==> config.mk <==
export PLATFORM = ihp-sg13g2
export DESIGN_NAME = param_password_lock
export DESIGN_NICKNAME = d
export VERILOG_FILES = /design/src/rtl/password_lock_pkg.sv /design/src/rtl/param_password_lock_lockout_timer.sv /design/src/rtl/param_password_lock.sv
export SDC_FILE = /design/constraint.sdc
export NUM_CORES = 1
export LEC_CHECK = 0
export BUFFER_PORTS_ARGS = -buffer_cell sg13g2_buf_2
export CORE_ASPECT_RATIO = 0.7
export CORE_MARGIN = 25
export CORE_UTILIZATION = 45
export CTS_CLUSTER_SIZE = 6
export DETAILED_ROUTE_END_ITERATION = 6
export PLACE_DENSITY = 0.74
export RECOVER_POWER = 50
export REMOVE_ABC_BUFFERS = 1
export SYNTH_ARGS = -nofsm -noshare
export SYNTH_HDL_FRONTEND = slang
export SYNTH_SLANG_ARGS = --single-unit
==> constraint.sdc <==
create_clock -name clk -period 1.4 [get_ports clk]
set_input_delay 0 -clock clk [delete_from_list [all_inputs] [get_ports clk]]
set_output_delay 0 -clock clk [all_outputs]
set_load 0.02 [all_outputs]
==> src/rtl/password_lock_pkg.sv <==
// ---------------------------------------------------------------------------
// password_lock_pkg
//
// Purpose: shared definitions for the parametrised password lock.
//   - lock_state_t : the seven controller states with a fixed 3-bit encoding.
//     The enumerators double as the state-name constants that benches and
//     debug tooling refer to.
//   - NUM_STATES   : number of states in lock_state_t.
//   - clog2_min1   : width helper that never returns zero, used for counters
//     whose range may collapse to a single value.
//
// No ports (package).
// ---------------------------------------------------------------------------
package password_lock_pkg;

    typedef enum logic [2:0] {
        ST_IDLE     = 3'd0,
        ST_ENTRY    = 3'd1,
        ST_CHECK    = 3'd2,
        ST_FAIL     = 3'd3,
        ST_UNLOCKED = 3'd4,
        ST_SETPASS  = 3'd5,
        ST_LOCKOUT  = 3'd6
    } lock_state_t;

    localparam int unsigned NUM_STATES = 7;

    // A counter that only ever holds 0 still needs one bit of storage.
    function automatic int unsigned clog2_min1(input int unsigned value);
        return (value > 1) ? $clog2(value) : 1;
    endfunction

endpackage

==> src/rtl/param_password_lock_lockout_timer.sv <==
// ---------------------------------------------------------------------------
// lockout_timer
//
// Purpose: measures the lockout period for param_password_lock.
//
// Build option: macro LOCKOUT_TIMER_EN.
//   defined     : a counter runs from 0 to LOCKOUT_CYCLES-1 while `start` is
//                 high and `done` pulses in the final cycle, so the owner
//                 spends exactly LOCKOUT_CYCLES cycles in lockout.
//   not defined : no counter is built, `done` is tied low and lockout only
//                 ends on reset. LOCKOUT_CYCLES is unused.
//
// Ports:
//   clk    in  1 : rising-edge clock
//   reset  in  1 : synchronous, active-high; clears the counter
//   start  in  1 : level, high for every cycle the owner is in lockout
//   done   out 1 : high in the last lockout cycle
// ---------------------------------------------------------------------------
module lockout_timer
    import password_lock_pkg::*;
#(
    parameter int LOCKOUT_CYCLES = 1000
) (
    input  logic clk,
    input  logic reset,
    input  logic start,
    output logic done
);

`ifdef LOCKOUT_TIMER_EN

    localparam int unsigned CW = clog2_min1(LOCKOUT_CYCLES);
    localparam logic [CW-1:0] LAST_COUNT = CW'(LOCKOUT_CYCLES - 1);

    logic [CW-1:0] count_q;

    // The counter sits at zero outside lockout and wraps back to zero on the
    // final cycle, so a fresh lockout always starts from a clean count.
    always_ff @(posedge clk) begin
        if (reset) begin
            count_q <= '0;
        end else if (!start || (count_q == LAST_COUNT)) begin
            count_q <= '0;
        end else begin
            count_q <= count_q + 1'b1;
        end
    end

    assign done = start && (count_q == LAST_COUNT);

`else

    // Permanent lockout: the inputs are folded into a sink so the module
    // keeps the same port list in both builds.
    logic unused_timer_inputs;
    assign unused_timer_inputs = ^{clk, reset, start, (LOCKOUT_CYCLES > 0)};

    assign done = 1'b0;

`endif

endmodule

==> src/rtl/param_password_lock.sv <==
// ---------------------------------------------------------------------------
// param_password_lock
//
// Purpose: keypad password lock with configurable code length, digit width
// and attempt limit. Holds the stored password, checks entered codes, counts
// failed attempts, enforces lockout and supports reprogramming and a gated
// password view while unlocked.
//
// Build option: LOCKOUT_TIMER_EN (see lockout_timer). Without it, LOCKOUT
// lasts until reset.
//
// Parameters:
//   DIGITS, DIGIT_W, MAX_ATTEMPTS, LOCKOUT_CYCLES, DEFAULT_PASS
//   (DEFAULT_PASS holds the first digit in the most significant slot)
//
// Ports:
//   clk           in  1        : rising-edge clock
//   reset         in  1        : synchronous, active-high
//   digit         in  DIGIT_W  : key value, taken when enter=1
//   enter         in  1        : one digit accepted per high cycle
//   set_pass      in  1        : request reprogramming (UNLOCKED only)
//   view_pass     in  1        : request password display (UNLOCKED only)
//   lock          in  1        : leave UNLOCKED / abort SETPASS
//   green_led     out 1        : UNLOCKED or SETPASS
//   red_led       out 1        : FAIL or LOCKOUT
//   alarm         out 1        : LOCKOUT
//   viewed_pass   out DIGITS*DIGIT_W : stored password when viewed, else 0
//   attempts_left out clog2(MAX_ATTEMPTS+1) : remaining tries
//   busy          out 1        : CHECK, FAIL or LOCKOUT (enter ignored)
// ---------------------------------------------------------------------------
module param_password_lock
    import password_lock_pkg::*;
#(
    parameter int DIGITS         = 4,
    parameter int DIGIT_W        = 4,
    parameter int MAX_ATTEMPTS   = 3,
    parameter int LOCKOUT_CYCLES = 1000,
    parameter logic [DIGITS*DIGIT_W-1:0] DEFAULT_PASS = 'h1234
) (
    input  logic                               clk,
    input  logic                               reset,
    input  logic [DIGIT_W-1:0]                 digit,
    input  logic                               enter,
    input  logic                               set_pass,
    input  logic                               view_pass,
    input  logic                               lock,
    output logic                               green_led,
    output logic                               red_led,
    output logic                               alarm,
    output logic [DIGITS*DIGIT_W-1:0]          viewed_pass,
    output logic [$clog2(MAX_ATTEMPTS+1)-1:0]  attempts_left,
    output logic                               busy
);

    localparam int CODE_W = DIGITS * DIGIT_W;
    localparam int CNT_W  = $clog2(DIGITS + 1);
    localparam int ATT_W  = $clog2(MAX_ATTEMPTS + 1);

    localparam logic [CNT_W-1:0] LAST_IDX = CNT_W'(DIGITS - 1);
    localparam logic [ATT_W-1:0] ATT_MAX  = ATT_W'(MAX_ATTEMPTS);
    localparam logic [ATT_W-1:0] ATT_ONE  = ATT_W'(1);

    lock_state_t        state_q;
    lock_state_t        state_d;
    logic [CODE_W-1:0]  entry_q;
    logic [CODE_W-1:0]  entry_shifted;
    logic [CNT_W-1:0]   count_q;
    logic [CODE_W-1:0]  pass_q;
    logic [ATT_W-1:0]   attempts_q;
    logic               last_digit;
    logic               code_match;
    logic               timer_start;
    logic               timer_done;

    // The entry register shifts left so the first key ends up in the most
    // significant slot, matching how DEFAULT_PASS is written. A one-digit
    // code has nothing to keep, so it simply takes the new digit.
    generate
        if (DIGITS == 1) begin : g_single_digit
            assign entry_shifted = digit;
        end else begin : g_multi_digit
            assign entry_shifted = {entry_q[CODE_W-DIGIT_W-1:0], digit};
        end
    endgenerate

    assign last_digit  = (count_q == LAST_IDX);
    assign code_match  = (entry_q == pass_q);
    assign timer_start = (state_q == ST_LOCKOUT);

    lockout_timer #(
        .LOCKOUT_CYCLES(LOCKOUT_CYCLES)
    ) u_lockout_timer (
        .clk   (clk),
        .reset (reset),
        .start (timer_start),
        .done  (timer_done)
    );

    // State register. Everything the controller remembers is reset together
    // so a reset mid-entry or mid-reprogramming leaves no partial code and
    // also discards any reprogrammed password.
    always_ff @(posedge clk) begin
        if (reset) begin
            state_q <= ST_IDLE;
        end else begin
            state_q <= state_d;
        end
    end

    // Datapath registers: entry shift register, digit counter, stored
    // password and the attempts counter. They are steered by the current
    // state so that enter is naturally ignored in every state not listed.
    always_ff @(posedge clk) begin
        if (reset) begin
            entry_q    <= '0;
            count_q    <= '0;
            pass_q     <= DEFAULT_PASS;
            attempts_q <= ATT_MAX;
        end else begin
            case (state_q)
                ST_IDLE, ST_ENTRY: begin
                    if (enter) begin
                        entry_q <= entry_shifted;
                        count_q <= count_q + 1'b1;
                    end
                end
                ST_CHECK: begin
                    entry_q <= '0;
                    count_q <= '0;
                    if (code_match) begin
                        attempts_q <= ATT_MAX;
                    end else begin
                        attempts_q <= attempts_q - 1'b1;
                    end
                end
                ST_SETPASS: begin
                    if (lock) begin
                        entry_q <= '0;
                        count_q <= '0;
                    end else if (enter) begin
                        if (last_digit) begin
                            pass_q  <= entry_shifted;
                            entry_q <= '0;
                            count_q <= '0;
                        end else begin
                            entry_q <= entry_shifted;
                            count_q <= count_q + 1'b1;
                        end
                    end
                end
                ST_LOCKOUT: begin
                    if (timer_done) begin
                        attempts_q <= ATT_MAX;
                    end
                end
                default: begin
                end
            endcase
        end
    end

    // Next-state logic. A mismatch that uses up the final attempt goes
    // straight to LOCKOUT rather than through FAIL. In UNLOCKED, lock is
    // tested first so it wins over a simultaneous set_pass.
    always_comb begin
        state_d = state_q;
        case (state_q)
            ST_IDLE: begin
                if (enter) begin
                    state_d = last_digit ? ST_CHECK : ST_ENTRY;
                end
            end
            ST_ENTRY: begin
                if (enter && last_digit) begin
                    state_d = ST_CHECK;
                end
            end
            ST_CHECK: begin
                if (code_match) begin
                    state_d = ST_UNLOCKED;
                end else if (attempts_q == ATT_ONE) begin
                    state_d = ST_LOCKOUT;
                end else begin
                    state_d = ST_FAIL;
                end
            end
            ST_FAIL: begin
                state_d = ST_IDLE;
            end
            ST_UNLOCKED: begin
                if (lock) begin
                    state_d = ST_IDLE;
                end else if (set_pass) begin
                    state_d = ST_SETPASS;
                end
            end
            ST_SETPASS: begin
                if (lock) begin
                    state_d = ST_IDLE;
                end else if (enter && last_digit) begin
                    state_d = ST_IDLE;
                end
            end
            ST_LOCKOUT: begin
                if (timer_done) begin
                    state_d = ST_IDLE;
                end
            end
            default: begin
                state_d = ST_IDLE;
            end
        endcase
    end

    // Output decodes straight from the state register; the password view is
    // the only output that also depends on an input.
    assign green_led     = (state_q == ST_UNLOCKED) || (state_q == ST_SETPASS);
    assign red_led       = (state_q == ST_FAIL) || (state_q == ST_LOCKOUT);
    assign alarm         = (state_q == ST_LOCKOUT);
    assign busy          = (state_q == ST_CHECK) || (state_q == ST_FAIL) ||
                           (state_q == ST_LOCKOUT);
    assign viewed_pass   = ((state_q == ST_UNLOCKED) && view_pass) ? pass_q : '0;
    assign attempts_left = attempts_q;

endmodule

==> impl_metrics.yaml <==
run_status:
  status: "complete, no violations"
die:
  start_util_pct: 48.3
  die_area_sq_um: 21600
  design.core.area_sq_um: 8670
  tap_cells: 0
  die_h_um: 131
  rows: 20
  ios: 32
  die_width_um: 165
critical_path:
  rr_worst_depth: 6
  startpoint: "state_q[0]$_SDFFE_PP0P_"
  path_max_fanout: 8
  worst_ep_required_time_ps: 1500
  end_kind: "flip-flop"
  r2r_start: "state_q[0]$_SDFFE_PP0P_"
  worstPathArrival_ps: 1400
  crit_type: "reg2reg"
  regToRegEndpoint: "count_q[2]$_SDFFE_PP0P_"
  start_kind: "flip-flop"
  cp-endpoint: "count_q[2]$_SDFFE_PP0P_"
  reg2reg_slack_ps: 100
worst_hold_path:
  hp-class: "in2reg"
timing:
  fin_ws_ps: 104
  worst_slew_pin_slew_ps: 257
  slew_headroom_pct: 89.7
  rsz0062_at_grt: "no"
  fin_tns_setup_ps: 0
  hold_viol_final: 0
  clock.fmax_mhz: 772
  slew_viol_final: 0
  drv_fanout: 0
  fin_worst_skew_ps: 4.23
  setup_violations: 0
  finalCritPeriodShare_pct: 92.5
  period_needed_ps: 1300
synthesis:
  ys_types: 34
  yosysTopAreaCellShare_pct: 46.8
  synth_warnings: 1
  syn_avg_cell_area_sq_um: 16.4
  ys_top_cells_by_area: "dfrbpq_1 47%, xnor2_1 5.9%, nand2_1 5.4%"
  synthFlopType: "dfrbpq_1"
  ys_seq_area_share_pct: 46.8
  ys_seq_elements: 40
  synthCells: 255
  synth_area_sq_um: 4190
  synth_area_leader_cell: "dfrbpq_1"
drt:
  first_pass_iters: 4
  remaining_drc_errors: 0
  wl_per_cell_um: 23.7
  drtAntennaViolNets: 0
  vias_per_cell: 5.49
  drt_iter0_drc: 92
  drt-total-wl_mm: 8.14
  num_vias: 1888
global_route:
  grt_pass1_vias: 2074
  top_usage_layer: "Metal2"
  grt_max_degree: 9
  grt_first_pass_wirelength_mm: 13.1
  grtUsageTotal_pct: 5.36
  antenna_found_initial: 0
  use_metal3_pct: 9.56
  gr-total-overflow: 0
  metal2_usage_pct: 12.1
  metal4_usage_pct: 0
layout:
  syn2layout_area_growth_pct: 14.7
  nets: 356
  layout_common_cells: "40 x tiehi, 39 x dfrbpq_1, 32 x nand2_1"
  diodes: 0
  final_common_cell: "tiehi"
  layout-drive-gt1-share_pct: 14.0
clock_network:
  cts_inserted_buffers: 9
  clock-root-buffer: "buf_4"
  h-tree-depth: 3
  cts_tree: "done"
  worstSkewPairLatency_ps: 230
  cts.repair_timing.setup_buffer_count: 0
  clk_pin_slew_ps: 40
  cts_buffer_depth: 2
  clock-sinks: 40
power:
  pwr-share-comb_pct: 28.0
  power_switching_uw: 920
  p_per_area_nw_per_um2: 675
  pwr-share-seq_pct: 57.3
  clkPwrFrac_pct: 14.7
  swShare_pct: 28.3
  total_power_uw: 3250
  vdd_drop_max_mv: 8.09
  p_int_uw: 2330
  power.leakage_uw: 0.255
placement:
  dp_hpwl_mm: 6.53
  portBuffers: 31
  pre_cts_ws_ps: 130
  gp_congestion: 0.474
job:
  drv_cap: 0
[worst min path at each step]
| stage | from | depth (start not counted) | endpoint | slack, ps |
|---|---|---|---|---|
| after detailed placement | digit[3] | 3 | pass_q[3]$_SDFFE_PP0P_ | 190 |
| after floorplan | reset | 1 | pass_q[10]$_SDFFE_PP0P_ | 50 |
| after global routing | lock | 5 | pass_q[13]$_SDFFE_PP0P_ | 190 |
| after CTS | enter | 5 | state_q[0]$_SDFFE_PP0P_ | 160 |
| final | lock | 5 | pass_q[13]$_SDFFE_PP0P_ | 170 |
| after global placement | digit[3] | 3 | pass_q[3]$_SDFFE_PP0P_ | 180 |
[layer usage]
metal   up-vias  wire length (um)
Metal5        -                 0
Metal4        0                56
Metal3       15              3910
Metal2      831              4170
Metal1     1042                 -
[registers in the layout, indices dropped and copies added, names as in the netlist]
signal,flops
pass_q,16
state_q,3
attempts_left,2
entry_q,16
count_q,3
[repair_timing]
item | in CTS | in global routing
setup endpoints to repair | 0 | 24
hold endpoints to repair | 9 | 0
gates resized for setup | 0 | 4
hold buffers | 5 | 0
[cell families (layout without fill, tap and decap cells)]
group / after synthesis / in the layout / share of synthesized area [%]
AOI/OAI and AO/OA: 50 / 50 / 12.9
xor gates and xnor gates: 17 / 17 / 5.89
other: 1 / 40 / 0.173
buffers and inverters: 24 / 74 / 8.44
and+or+nand+nor: 123 / 123 / 25.8
DFF: 40 / 40 / 46.8
[power by group through the flow]
stage,clock network [uW],logic [uW],registers (uW)
floorplan,0,559,1870
global placement,0,884,1860
detailed placement,0,904,1870
CTS,490,917,1860
global route,534,1020,1880
finish,478,909,1860
[area by class of cell]
type	instances	area, sq um
inverter	6	32.7
timing repair buffer	59	530
tie	40	290
fill	515	3870
sequential	40	1960
multi-input combinational	190	1860
clock buffer	9	131
[synthesized netlist by cell type, types with 2 or more instances]
cell type  instances
dfrbpq_1          40
nand2_1           31
nor2_1            27
and2_1            19
a22oi_1           17
xnor2_1           17
a21oi_1           15
buf_8              7
nor3_1             7
o21ai_1            7
inv_1              6
nand3_1            6
a21oi_2            5
nand2_2            5
nand4_1            5
a221oi_1           4
buf_1              4
buf_4              4
nand2b_1           4
nor2b_1            4
nand3b_1           3
nor4_1             3
or2_1              3
a21o_1             2
[worst max-delay path, stage by stage, from the launching register on]
cell and delay, ps:
dfrbpq_1 240, o21ai_1 110, a221oi_1 210, and4_1 300, buf_4 160, nand2b_1 80, a21oi_1 70
[stage by stage]
stage          hold WS [ps]  util, %  cell area, sq um  std cells
6_report                172     55.4              4810        344
5_1_grt                 192     55.4              4810        344
4_1_cts                 165     55.6              4820        344
3_5_place_dp            187     53.1              4610        330
3_3_place_gp            182     53.1              4610        330
2_1_floorplan          49.9        -              4150        276
(Power assumes the default switching activity.)
